--- src/rtl/img_bank_mgr.sv ---
// Image-bank address manager: tracks pixel loading through an FSM, keeps one image index per read channel and
// publishes per-channel SDRAM read windows. Define IMG_AUTOPLAY_EN to add frame-driven automatic image advance.
module img_bank_mgr #(
  parameter int NUM_CH        = 2,
  parameter int IMG_W         = 5,
  parameter int ADDR_W        = 24,
  parameter int PIX_PER_IMG   = 384000,
  parameter int WORDS_PER_PIX = 2,
  parameter int LOAD_DLY      = 50,
  parameter int AUTO_FRAMES   = 120
) (
  input  logic                      iCLK,
  input  logic                      iRST,
  input  logic [7:0]                iImg_Tot,
  input  logic                      iTrigger,
  input  logic                      iGest_E,
  input  logic                      iGest_W,
  input  logic                      iNew_Frame,
  input  logic                      iEnd_Frame,
  output logic                      oLoading,
  output logic                      oReady,
  output logic [31:0]               oPix_Cnt,
  output logic [ADDR_W-1:0]         oWr_Max_Addr,
  output logic [NUM_CH*IMG_W-1:0]   oCur_Img,
  output logic [NUM_CH*ADDR_W-1:0]  oRd_Base_Addr,
  output logic [NUM_CH*ADDR_W-1:0]  oRd_Max_Addr,
  output logic                      oRd_Load
);

  localparam int MAX_IMG = 2 ** IMG_W;
  localparam int TOT_W   = IMG_W + 1;
  localparam logic [ADDR_W-1:0] RANGE = ADDR_W'(64'(PIX_PER_IMG) * 64'(WORDS_PER_PIX));
  localparam logic [31:0]       PPI32 = 32'(PIX_PER_IMG);
  localparam int SET_W = (LOAD_DLY > 1) ? $clog2(LOAD_DLY) : 1;
  localparam logic [SET_W-1:0] SET_LAST = (LOAD_DLY > 1) ? SET_W'(LOAD_DLY - 1) : '0;

  typedef enum logic [1:0] {S_IDLE, S_LOADING, S_SETTLE, S_READY} state_t;

  state_t              state_q, state_d;
  logic [TOT_W-1:0]    tot_q, tot_d, tot_clamp;
  logic [31:0]         pix_cnt_q, pix_cnt_d;
  logic [31:0]         pix_tgt_q, pix_tgt_new;
  logic [SET_W-1:0]    settle_q, settle_d;
  logic [ADDR_W-1:0]   wr_max_q, wr_max_d;
  logic                loading_q, ready_q, rd_load_q;
  logic                ready_entry;
  logic                in_ready, gest_e, gest_w, auto_w, step_w, step_e;
  logic [NUM_CH-1:0][IMG_W-1:0] seed;

  assign tot_clamp   = ({24'd0, iImg_Tot} > 32'(MAX_IMG)) ? TOT_W'(MAX_IMG) : TOT_W'(iImg_Tot);
  assign pix_tgt_q   = 32'(tot_q) * PPI32;
  assign pix_tgt_new = 32'(tot_clamp) * PPI32;

  always_comb begin
    state_d     = state_q;
    tot_d       = tot_q;
    pix_cnt_d   = pix_cnt_q;
    settle_d    = settle_q;
    wr_max_d    = wr_max_q;
    ready_entry = 1'b0;
    case (state_q)
      S_IDLE: begin
        if (iTrigger && (iImg_Tot != 8'd0)) begin
          tot_d     = tot_clamp;
          pix_cnt_d = 32'd1;
          settle_d  = '0;
          wr_max_d  = ADDR_W'(tot_clamp) * RANGE;
          state_d   = (pix_tgt_new <= 32'd1) ? S_SETTLE : S_LOADING;
        end
      end
      S_LOADING: begin
        if (iTrigger && (pix_cnt_q < pix_tgt_q)) begin
          pix_cnt_d = pix_cnt_q + 32'd1;
          if (pix_cnt_q + 32'd1 == pix_tgt_q) begin
            state_d = S_SETTLE;
          end
        end
      end
      S_SETTLE: begin
        if (settle_q == SET_LAST) begin
          settle_d    = '0;
          state_d     = S_READY;
          ready_entry = 1'b1;
        end else begin
          settle_d = settle_q + 1'b1;
        end
      end
      default: ;
    endcase
  end

  always_ff @(posedge iCLK or posedge iRST) begin
    if (iRST) begin
      state_q   <= S_IDLE;
      tot_q     <= '0;
      pix_cnt_q <= '0;
      settle_q  <= '0;
      wr_max_q  <= '0;
      loading_q <= 1'b0;
      ready_q   <= 1'b0;
      rd_load_q <= 1'b0;
    end else begin
      state_q   <= state_d;
      tot_q     <= tot_d;
      pix_cnt_q <= pix_cnt_d;
      settle_q  <= settle_d;
      wr_max_q  <= wr_max_d;
      loading_q <= (state_d == S_LOADING) || (state_d == S_SETTLE);
      ready_q   <= (state_d == S_READY);
      rd_load_q <= iNew_Frame;
    end
  end

  // Opposing gestures in the same cycle cancel out.
  assign in_ready = (state_q == S_READY);
  assign gest_e   = in_ready & iGest_E & ~iGest_W;
  assign gest_w   = in_ready & iGest_W & ~iGest_E;

`ifdef IMG_AUTOPLAY_EN
  localparam int FC_W = (AUTO_FRAMES > 1) ? $clog2(AUTO_FRAMES) : 1;
  localparam logic [FC_W-1:0] FC_LAST = (AUTO_FRAMES > 1) ? FC_W'(AUTO_FRAMES - 1) : '0;
  logic [FC_W-1:0] frame_cnt_q, frame_cnt_d;
  logic            user_gest;

  assign user_gest = in_ready & (iGest_E | iGest_W);

  always_comb begin
    frame_cnt_d = frame_cnt_q;
    auto_w      = 1'b0;
    if (user_gest) begin
      frame_cnt_d = '0;
    end else if (in_ready && iEnd_Frame) begin
      if (frame_cnt_q == FC_LAST) begin
        frame_cnt_d = '0;
        auto_w      = 1'b1;
      end else begin
        frame_cnt_d = frame_cnt_q + 1'b1;
      end
    end
  end

  always_ff @(posedge iCLK or posedge iRST) begin
    if (iRST) begin
      frame_cnt_q <= '0;
    end else begin
      frame_cnt_q <= frame_cnt_d;
    end
  end
`else
  assign auto_w = 1'b0;
`endif

  assign step_w = gest_w | auto_w;
  assign step_e = gest_e;

  // Starting index of channel k on entry to READY is k mod tot_q, built by repeated wrap-increment.
  always_comb begin : seed_calc
    logic [IMG_W-1:0] v;
    logic [TOT_W-1:0] nxt;
    v    = '0;
    nxt  = '0;
    seed = '0;
    for (int k = 0; k < NUM_CH; k++) begin
      seed[k] = v;
      nxt     = {1'b0, v} + 1'b1;
      v       = (nxt == tot_q) ? '0 : nxt[IMG_W-1:0];
    end
  end

  genvar gi;
  generate
    for (gi = 0; gi < NUM_CH; gi++) begin : g_ch
      logic [IMG_W-1:0]  idx_q, idx_d, idx_inc, idx_dec;
      logic [ADDR_W-1:0] base_q, max_q, base_d;

      assign idx_inc = (({1'b0, idx_q} + 1'b1) == tot_q) ? '0 : idx_q + 1'b1;
      assign idx_dec = (idx_q == '0) ? IMG_W'(tot_q - 1'b1) : idx_q - 1'b1;
      assign base_d  = ADDR_W'(idx_q) * RANGE;

      always_comb begin
        idx_d = idx_q;
        if (ready_entry) begin
          idx_d = seed[gi];
        end else if (step_w) begin
          idx_d = idx_inc;
        end else if (step_e) begin
          idx_d = idx_dec;
        end
      end

      // Addresses sample the pre-update index so a gesture never shifts the frame being closed.
      always_ff @(posedge iCLK or posedge iRST) begin
        if (iRST) begin
          idx_q  <= IMG_W'(gi % MAX_IMG);
          base_q <= '0;
          max_q  <= RANGE;
        end else begin
          idx_q <= idx_d;
          if (iEnd_Frame) begin
            base_q <= base_d;
            max_q  <= base_d + RANGE;
          end
        end
      end

      assign oCur_Img[gi*IMG_W +: IMG_W]         = idx_q;
      assign oRd_Base_Addr[gi*ADDR_W +: ADDR_W] = base_q;
      assign oRd_Max_Addr[gi*ADDR_W +: ADDR_W]  = max_q;
    end
  endgenerate

  assign oLoading     = loading_q;
  assign oReady       = ready_q;
  assign oPix_Cnt     = pix_cnt_q;
  assign oWr_Max_Addr = wr_max_q;
  assign oRd_Load     = rd_load_q;

endmodule

--- config.mk ---
export PLATFORM = ihp-sg13g2
export DESIGN_NAME = img_bank_mgr
export DESIGN_NICKNAME = d
export VERILOG_FILES = /design/src/rtl/img_bank_mgr.sv
export SDC_FILE = /design/constraint.sdc
export NUM_CORES = 1
export LEC_CHECK = 0
export ABC_AREA = 1
export BUFFER_PORTS_ARGS = -buffer_cell sg13g2_buf_4
export CORE_UTILIZATION = 59
export CTS_CLUSTER_DIAMETER = 150
export DETAILED_ROUTE_END_ITERATION = 12
export GPL_ROUTABILITY_DRIVEN = 0
export GPL_TIMING_DRIVEN = 0
export PLACE_DENSITY = 0.91
export SLEW_MARGIN = 20
export SYNTH_ARGS = -nofsm -noshare
export SYNTH_HDL_FRONTEND = slang
export SYNTH_SLANG_ARGS = --single-unit
--- constraint.sdc ---
create_clock -name iCLK -period 3.6 [get_ports iCLK]
set_input_delay 0.54 -clock iCLK [delete_from_list [all_inputs] [get_ports iCLK]]
set_output_delay 0.54 -clock iCLK [all_outputs]
set_load 0.02 [all_outputs]
======== After elaboration in Yosys (flattened, before gate mapping) ========
Cells that the tools add are included.
storage, ports and cells
  register bits after elaboration ......... 146
  input bits .............................. 15
  output and inout bits ................... 165
  word-level logic and storage cells ...... 91
cells by class
  add/sub/neg operators ................... 11
  multiply operators ...................... 5
  magnitude comparators ................... 3
  equality and inequality tests ........... 13
  multiplexer cells ....................... 26
  bitwise operators ....................... 6
  reductions and logical operators ........ 13
operator list
  cell                    number
  $mux 32                 2
  $pmux 32 s2             1
  $mux 5                  10
  $add 24x20->24 const B  2
  $add 32x1->32 const B   1
  $eq 32x25->1            1
  $lt 32x25->1            1
  $mul 6x9->15 const B    2
  $mul 5x9->13 const B    2
  $le 25x1->1 const B     1
  $mux 6                  3
  $sub 5x1->5 const B     3
  $mul 6x9->13 const B    1
  $add 5x1->6 const B     2
  $eq 6x6->1              2
  $pmux 6 s2              1
  $add 5x1->5 const B     2
  $logic_not 5->1         2
  $mux 2                  5
  $eq 2x2->1 const B      4
  $gt 8x6->1 const B      1
  $reduce_bool 8->1       1
  $add 6x1->6 const B     1
  $eq 1x6->1 const A      1
  14 further kinds        25

======== Logic depth before layout (Yosys ltp) ========
Gate-level depths: netlist of run 1.
  depth in word-level cells ............... 9
  gate-level depth with buffers ........... 31
  mapped depth without buffers ............ 28

======== Worst setup path before layout of run 1 ========
Ideal clock, no wire load.
  kind .................................... input port to flip-flop
  from .................................... input port iImg_Tot[1]
  to ...................................... register wr_max_q[21] (netlist: oWr_Max_Addr[21])
  library setup time ...................... 0.120 ns
  arrival ................................. 2.280 ns
  data required time ...................... 3.480 ns
  slack ................................... 1.200 ns
  cell stages on the path ................. 20
  buffers on the path ..................... 0
  cell sequence ........................... inv_1 -> nand2_1 -> nor3_1 -> nor2_1 -> nor2_2 -> nand2_1 -> nand3_1 -> xnor2_1 -> xnor2_1 -> xnor2_1 -> and2_1 -> nor2_1 -> xor2_1 -> nand3_1 -> nand2_1 -> nand3_1 -> nand2_1 -> nand2_1 -> nand3_1 -> nand2_1
on the way
  longest elaborated chain between the ends .. 3
  elaborated cells on any way between the ends .. 6
  classes of those cells .................. mul: 1; order compare: 1; mux: 1; reduce/logical: 3
ends and longest elaborated chain
  what                                              RTL line  text
  from (decl)                                       14        input logic [7:0] iImg_Tot,
  $gt 8x6->1 or $reduce_bool 8->1 (tied branches)   50, 63
  $mux 6 or $logic_and 1x1->1 (tied branches)       50, 63
  $mul 6x9->13 or $reduce_and 2->1 (tied branches)  --
  to (signal assigned)                              107       wr_max_q <= wr_max_d;
  to (decl)                                         44        logic [ADDR_W-1:0] wr_max_q, wr_max_d;
Several ways; a longest one is shown, not always the timed one.
A chain may end at the register's enable or synchronous reset.

======== Final worst setup path of run 1 ========
  from .................................... register tot_q[4]
  to ...................................... register pix_cnt_q[18] (netlist: oPix_Cnt[18])
on the way
  longest elaborated chain between the ends .. 5
ends and longest elaborated chain
  what                               RTL line  text
  from (decl)                        40        logic [TOT_W-1:0] tot_q, tot_d, tot_clamp;
  from (signal assigned)             104       tot_q <= tot_d;
  $mul 6x9->15                       51        assign pix_tgt_q = 32'(tot_q) * PPI32;
  $lt 32x25->1                       72        if (iTrigger && (pix_cnt_q < pix_tgt_q)) begin
  $logic_and 1x1->1                  72
  $ne 2x2->1 (no source line)        --
  $reduce_and 3->1 (no source line)  --
  to (signal assigned)               105       pix_cnt_q <= pix_cnt_d;
  to (decl)                          41        logic [31:0] pix_cnt_q, pix_cnt_d;
No other way between the ends.

==> results of run 1 <==
## routing by layer
metal,part of all wire,track usage
Metal2,0.51,0.345
Metal3,0.40,0.189
Metal4,0.084,0.0134
Metal5,0.0015,0
## logic make-up (layout without fill, tap and decap cells)
group                     Yosys count  count (layout)  synth area share
buffers and inverters             324             561             0.118
DFF                               123             123             0.327
xor gates and xnor gates          130             130             0.102
and+or+nand+nor                   781             781             0.342
AOI/OAI and AO/OA                 196             196             0.102
other                               1              55          0.000394
muxes                               8               8           0.00788
## worst max-delay path, delay by kind of cell, from the launching register on
| family | cells | cell delay (ns) |
|---|---|---|
| and+or+nand+nor | 24 | 1.68 |
| xor gates and xnor gates | 2 | 0.32 |
| DFF | 1 | 0.19 |
| buffers and inverters | 8 | 0.92 |
## final cells by class
type                       instances  area share
clock buffer                      49      0.0667
inverter                         213      0.0523
sequential                       123       0.267
multi-input combinational       1115       0.453
tie                               55      0.0177
timing repair buffer             183      0.0982
buffer                           111      0.0438
clock inverter                     5     0.00121
## report_power, final
| part | total, mW | switching, mW | internal [mW] |
|---|---|---|---|
| Clock | 1.87 | 0.552 | 1.32 |
| Combinational | 0.799 | 0.474 | 0.324 |
| Sequential | 2.04 | 0.0565 | 1.99 |
## state kept, by name, indices dropped and copies added (netlist names)
name / flops
g_ch.base_q: 26
g_ch.idx_q: 10
g_ch.max_q: 26
oLoading: 1
oPix_Cnt: 32
oRd_Load: 1
oReady: 1
oWr_Max_Addr: 12
settle_q: 6
state_q: 2
tot_q: 6
## synthesized netlist by cell type
cell type  instances
inv_2              5
tielo              1
a21oi_2            2
inv_4              2
a221oi_1           2
nand4_1            8
nor2_2            11
buf_1             92
and2_2             1
nand2b_1          28
nand2b_2           1
a22oi_1           24
inv_1            206
nand2_1          325
and2_1             8
nor2b_2            4
buf_8              9
mux2_1             8
xor2_1            28
nor3_1            34
dfrbpq_1         123
buf_2              7
a21oi_1           88
nand3b_1           9
xnor2_1          102
nand3_1          130
or2_1              4
o21ai_1           70
buf_4              3
nor2b_1           25
a21o_1            10
nor4_1             2
nor2_1           173
nand2_2           18
## worst paths after layout
| kind | start | end | slack, ns |
|---|---|---|---|
| min | iNew_Frame | oRd_Load | 0.26 |
| max reg2reg | tot_q[4] | oPix_Cnt[18] | 0.38 |
| min in group asynchronous | iRST | g_ch[1].max_q[21] | 0.76 |
| max in group asynchronous | iRST | g_ch[0].base_q[22] | 2.06 |
| min reg2reg | g_ch[0].max_q[15] | g_ch[0].max_q[15] | 0.30 |
| max | tot_q[4] | oPix_Cnt[18] | 0.38 |
==> run summary, run 1 <==
Status = finished with violations
Failing checks = fanout limit
Buffers on Ports = 122
Cts hold-fix bufs = 0
Post-CTS sizing = 0
Slowest-stage cell, CP = dfrbpq_1
Area contributors post-synth = dfrbpq_1 (33%), nand2_1 (13%), xnor2_1 (8.0%), nor2_1 (6.8%), nand3_1 (6.4%)
Place WS = 0.408 ns
Max Slew Vio Count = 0
Crit Path Category = flip-flop to flip-flop
Global-route wire length before repair = 70,100 um
GRT Util Overall = 0.132
Initial antenna violation count = 0
Placed cells = 1,800
Worst vdd ir = 4.05 mV
DRT iter0 DRCs = 928
Worst Tran Pin Value = 0.334 ns
Worst Path Arrival = 3.47 ns
Core box area = 30,600 sq um
Most frequent CP cell = nand2_1
Most common cell after layout, fill and taps aside = nand2_1
Pwr/cell area = 209 nW/um^2
Fraction of final layout cells sized beyond drive strength 1 = 0.127
Worst Path Max Fanout = 8
Setup tns final = 0 ns
Setup WS post-layout = 0.377 ns
FMAX = 310 MHz
Finished Layout Cells = 1,854
Starting Density = 0.601
Commonest non-fill, non-tap cells in the layout = nand2_1 (325), inv_1 (211), nor2_1 (173)
DP HPWL = 34,600 um
Clk slew on worst S/H paths = 0.03 ns
Final hold vios = 0
Remaining global-route overflow = 0
Root Driver = buf_8
Crit start category = flip-flop
Vias/cell = 5.96
Layout area overhead = 22.5%
Metal3 Routed Length = 18,000 um
Number of library cell types mapped by synthesis = 34
Width of the chip = 212 um
Max-Slew Margin vs Limit = 0.867
Max-fanout violation count = 1
Total Power = 4.71 mW
Final wirelength = 44,700 um
Netlist Area Pre-Place = 18,400 sq um
Synth Register Bits = 123
H-tree levels = 5
Tap Count = 0
DR pass1 iterations = 5
Yosys Warn Count = 1
Metal2 wire length = 22,800 um
Area of the multi-input gates = 10,200 sq um
Crit share post-route = 0.895
DRT antenna net count = 0
Core Util, Final = 0.736
Total CTS buffers = 49
Largest net degree at the start of global routing = 17
Skew-Pair Late Insertion Delay = 0.37 ns
Post-synth top area share = 0.327
Drt wl/cell = 24.1 um
Syn Area/Cell = 11.8 sq um
Std-Cell Rows = 46
Worst hold slack = 0.259 ns
Clk_skew = 0.0107 ns
Via count = 11,053
Die footprint = 44,800 sq um
I/O pin cnt = 180
Worst Reg-to-Reg Cells = 34
CP peak stage delay = 0.19 ns
CP Capture Type = flip-flop
Buffer count from post-CTS setup fixing = 0
Antenna diodes = 0
Sequential cell area = 6030 sq um
Design Area, Final = 22,600 sq um
Area post-placement = 21,000 sq um
Sequential share of the synthesized area = 0.327
Hold crit path type = input port to flip-flop
CTS tree = built
Hold depth = 1
Setup violators final = 0
# fillers = 1,362
Die H = 212 um
Clock sinks = 123
Metal4 wire len = 3770 um
Mapped Cells = 1,563
CTS Buffer Depth = 3
RSZ-0062 raised after global routing = no
Fin nets = 1,866
Vias in the first global route = 10,593
Max_cap viols = 0
DRC = 0
Final worst path period need = 3.22 ns
Req. time, crit path = 3.85 ns
Area leader, netlist = dfrbpq_1
Leak = 679 nW
(Power assumes the default switching activity.)
==> run 2, diff against run 1 <==
- clock period: 3.6 -> 3.16 ns (I/O delays scaled with it)
==> run summary, run 2 (synthesized netlist as in run 1, its figures left out) <==
Status = finished with violations
Failing checks = fanout limit
Final wirelength = 45,000 um
CP peak stage delay = 0.19 ns
Metal3 Routed Length = 18,000 um
Most frequent CP cell = nand2_1
Most common cell after layout, fill and taps aside = nand2_1
I/O pin cnt = 180
Req. time, crit path = 3.40 ns
Setup tns final = 0 ns
DR pass1 iterations = 5
Commonest non-fill, non-tap cells in the layout = nand2_1 (324), inv_1 (211), nor2_1 (173)
H-tree levels = 5
Max-fanout violation count = 1
GRT Util Overall = 0.132
Drt wl/cell = 24.1 um
Remaining global-route overflow = 0
Slowest-stage cell, CP = dfrbpq_1
Crit share post-route = 0.927
Worst Path Max Fanout = 8
Hold crit path type = input port to flip-flop
Max_cap viols = 0
Layout area overhead = 23.4%
Final worst path period need = 2.93 ns
Clk_skew = 0.00820 ns
Clock sinks = 123
Max Slew Vio Count = 0
Die H = 212 um
Clk slew on worst S/H paths = 0.02 ns
Metal2 wire length = 22,700 um
Worst hold slack = 0.194 ns
CP Capture Type = flip-flop
Setup violators final = 0
Cts hold-fix bufs = 0
Max reg flops = 32
Crit start category = flip-flop
Die footprint = 44,800 sq um
Std-Cell Rows = 46
Leak = 674 nW
Worst vdd ir = 4.62 mV
Starting Density = 0.601
Vias/cell = 5.99
Root Driver = buf_8
Fraction of final layout cells sized beyond drive strength 1 = 0.131
Fin nets = 1,883
Max-Slew Margin vs Limit = 0.861
Core Util, Final = 0.742
Tap Count = 0
Core box area = 30,600 sq um
Buffers on Ports = 122
Initial antenna violation count = 0
Total Power = 5.37 mW
Final hold vios = 0
Worst Tran Pin Value = 0.349 ns
Via count = 11,199
Antenna diodes = 0
DRT antenna net count = 0
CTS Buffer Depth = 3
FF-to-FF setup slack = 0.23 ns
DRC = 0
Vias in the first global route = 10,593
DRT iter0 DRCs = 920
Skew-Pair Late Insertion Delay = 0.37 ns
Global-route wire length before repair = 70,100 um
Largest net degree at the start of global routing = 17
Worst Path Arrival = 3.17 ns
Crit Path Category = flip-flop to flip-flop
Metal4 wire len = 4190 um
Width of the chip = 212 um
Pwr/cell area = 236 nW/um^2
DP HPWL = 34,600 um
FMAX = 342 MHz
Total CTS buffers = 49
CTS tree = built
## run 2: path summary, 6_finish.rpt
path,end,depth (start not counted),start
max,oPix_Cnt[6],30,tot_q[1]
min reg2reg,g_ch[0].max_q[15],2,g_ch[0].max_q[15]
max reg2reg,oPix_Cnt[6],30,tot_q[1]
min,oRd_Load,1,iNew_Frame
min in group asynchronous,g_ch[1].max_q[21],4,iRST
max in group asynchronous,g_ch[0].base_q[22],7,iRST
## run 2: what timing repair did
item,in CTS,in global routing
gates resized for setup,2,13
hold endpoints to repair,0,0
pin swaps,0,6
setup buffers,0,17
setup endpoints to repair,24,34
## run 2: where the power goes
group          internal (mW)  total (mW)  switching, mW
combinational          0.370       0.910          0.540
clock                   1.50        2.13          0.628
sequential              2.26        2.33         0.0645
total                   4.13        5.37           1.23
## run 2: stage by stage
stage / instance area [sq um] / cells / setup slack [ns]
after global routing: 22700 / 1871 / -0.0408
after detailed placement: 21000 / 1800 / -0.0317
final: 22700 / 1871 / 0.232
after CTS: 22600 / 1854 / 0.0115
after global placement: 20600 / 1739 / -0.421
after floorplan: 18800 / 1617 / 0.373
## run 2: layout make-up
type | count | area (sq um)
clock inverters | 5 | 27.2
fillers | 1335 | 7910
inverters | 213 | 1180
flip-flops and latches | 123 | 6030
repair buffers | 200 | 2380
clock buffers | 49 | 1500
plain buffers | 111 | 987
multi-input cells | 1115 | 10200
tie cells | 55 | 399
## run 2: critical path, delay by kind of cell (launching register included)
family          cells  cell delay, ns
flops               1            0.19
buf+inv             7            0.72
simple gates       21            1.61
xor+xnor            1            0.17
compound gates      1            0.10
## run 2: per-layer routing
metal | share of wire | track usage | vias to the layer above
Metal1 | - | - | 5527
Metal4 | 0.093 | 0.0134 | 18
Metal5 | 0.0026 | 0 | -
Metal2 | 0.50 | 0.345 | 4999
Metal3 | 0.40 | 0.189 | 655
==> run 3, diff against run 2 <==
- GPL_TIMING_DRIVEN: 0 -> not set
==> run summary, run 3 (synthesized netlist as in run 1, its figures left out) <==
Antenna diodes = 0
WHS Endpoint = oRd_Load
Total CTS buffers = 49
Reg2reg start = tot_q[5]
DRC = 0
# fillers = 1,453
Failing checks = fanout limit
Slowest-stage cell, CP = dfrbpq_1
Width of the chip = 212 um
Final hold vios = 0
FMAX = 348 MHz
Metal2 wire length = 21,600 um
Status = finished with violations
Drt wl/cell = 23.2 um
Core box area = 30,600 sq um
Worst Tran Pin Value = 0.308 ns
Worst vdd ir = 7.75 mV
Req. time, crit path = 3.43 ns
Final wirelength = 41,000 um
Metal3 Routed Length = 16,700 um
CTS tree = built
Std-Cell Rows = 46
Max_cap viols = 0
Largest net degree at the start of global routing = 17
Worst Hold Launch = iNew_Frame
Setup violators final = 0
Sequential cell area = 6030 sq um
Crit share post-route = 0.911
Max-fanout violation count = 1
Pwr/cell area = 246 nW/um^2
Setup tns final = 0 ns
DRT antenna net count = 0
CP Capture Type = flip-flop
Leak = 705 nW
Area of the multi-input gates = 10,200 sq um
DR pass1 iterations = 4
Core Util, Final = 0.710
Max Slew Vio Count = 0
Layout area overhead = 18.1%
Global-route wire length before repair = 64,100 um
Vias in the first global route = 9,870
Max-Slew Margin vs Limit = 0.877
RSZ-0062 raised after global routing = no
Clock sinks = 123
Die H = 212 um
Worst Path Max Fanout = 7
Fraction of final layout cells sized beyond drive strength 1 = 0.125
Tap Count = 0
Crit Path Category = flip-flop to flip-flop
CTS Buffer Depth = 3
Hold crit path type = input port to flip-flop
DP HPWL = 31,600 um
Area post-placement = 20,200 sq um
Clk slew on worst S/H paths = 0.02 ns
H-tree levels = 5
Die footprint = 44,800 sq um
Skew-Pair Late Insertion Delay = 0.39 ns
Worst hold slack = 0.176 ns
DRT iter0 DRCs = 758
Design Area, Final = 21,800 sq um
Metal4 wire len = 2600 um
Root Driver = buf_8
Commonest non-fill, non-tap cells in the layout = nand2_1 (325), inv_1 (211), nor2_1 (173)
FF-to-FF setup slack = 0.28 ns
Fin nets = 1,778
Remaining global-route overflow = 0
Final worst path period need = 2.88 ns
Vias/cell = 5.97
Most frequent CP cell = nand2_1
GRT Util Overall = 0.121
I/O pin cnt = 180
Via count = 10,537
Cts hold-fix bufs = 0
CP peak stage delay = 0.30 ns
Most common cell after layout, fill and taps aside = nand2_1
R2r endpoint = oPix_Cnt[4]
Max reg flops = 32
Hold depth = 1
Clk_skew = 0.0308 ns
Initial antenna violation count = 0
Worst Reg-to-Reg Cells = 30
Starting Density = 0.601
Crit start category = flip-flop
Worst Path Arrival = 3.15 ns
Total Power = 5.36 mW
Buffers on Ports = 124
run 3: cell types whose count changed in the layout (fill, tap and decap cells not counted), sizes merged:
cell,before,now
buf,360,255
run 3: power by group:
group	internal, mW	total, mW	switching (mW)
combinational	0.356	0.883	0.527
sequential	2.26	2.33	0.0671
clock	1.51	2.15	0.642
run 3: area by class of cell:
cell class,instances,share of cell area
inverters,213,0.0542
clock buffers,49,0.0691
repair buffers,206,0.110
tie cells,55,0.0183
flip-flops and latches,123,0.277
multi-input cells,1115,0.470
clock inverters,5,0.00125
run 3: how the worst max path moves through the flow:
stage               startpoint            endpoint
global placement      tot_q[5]         oPix_Cnt[3]
CTS                   tot_q[5]        oPix_Cnt[30]
detailed placement    tot_q[5]         oPix_Cnt[2]
finish                tot_q[5]         oPix_Cnt[4]
global route          tot_q[1]         oPix_Cnt[3]
floorplan                 iRST  g_ch[0].base_q[11]
run 3: critical path, delay by kind of cell (launching register included):
family | cells | cell delay, ns
and+or+nand+nor | 23 | 1.52
buffers and inverters | 5 | 0.63
DFF | 1 | 0.30
xor gates and xnor gates | 2 | 0.31
run 3: metrics by stage:
stage,instances,setup slack [ns]
final,1766,0.282
after detailed placement,1704,0.324
after global routing,1766,0.0165
after global placement,1704,0.438
after floorplan,1617,0.373
after CTS,1758,0.232
run 3: layer usage:
layer | track usage | part of all wire | vias up
Metal1 | - | - | 5326
Metal2 | 0.324 | 0.53 | 4746
Metal3 | 0.171 | 0.41 | 452
Metal4 | 0.00662 | 0.064 | 13
Metal5 | 0 | 0.0018 | -
run 3: repair_timing:
action	in CTS	in global routing
endpoints found under the setup margin	0	11
resized for setup	0	3
setup buffers	0	8
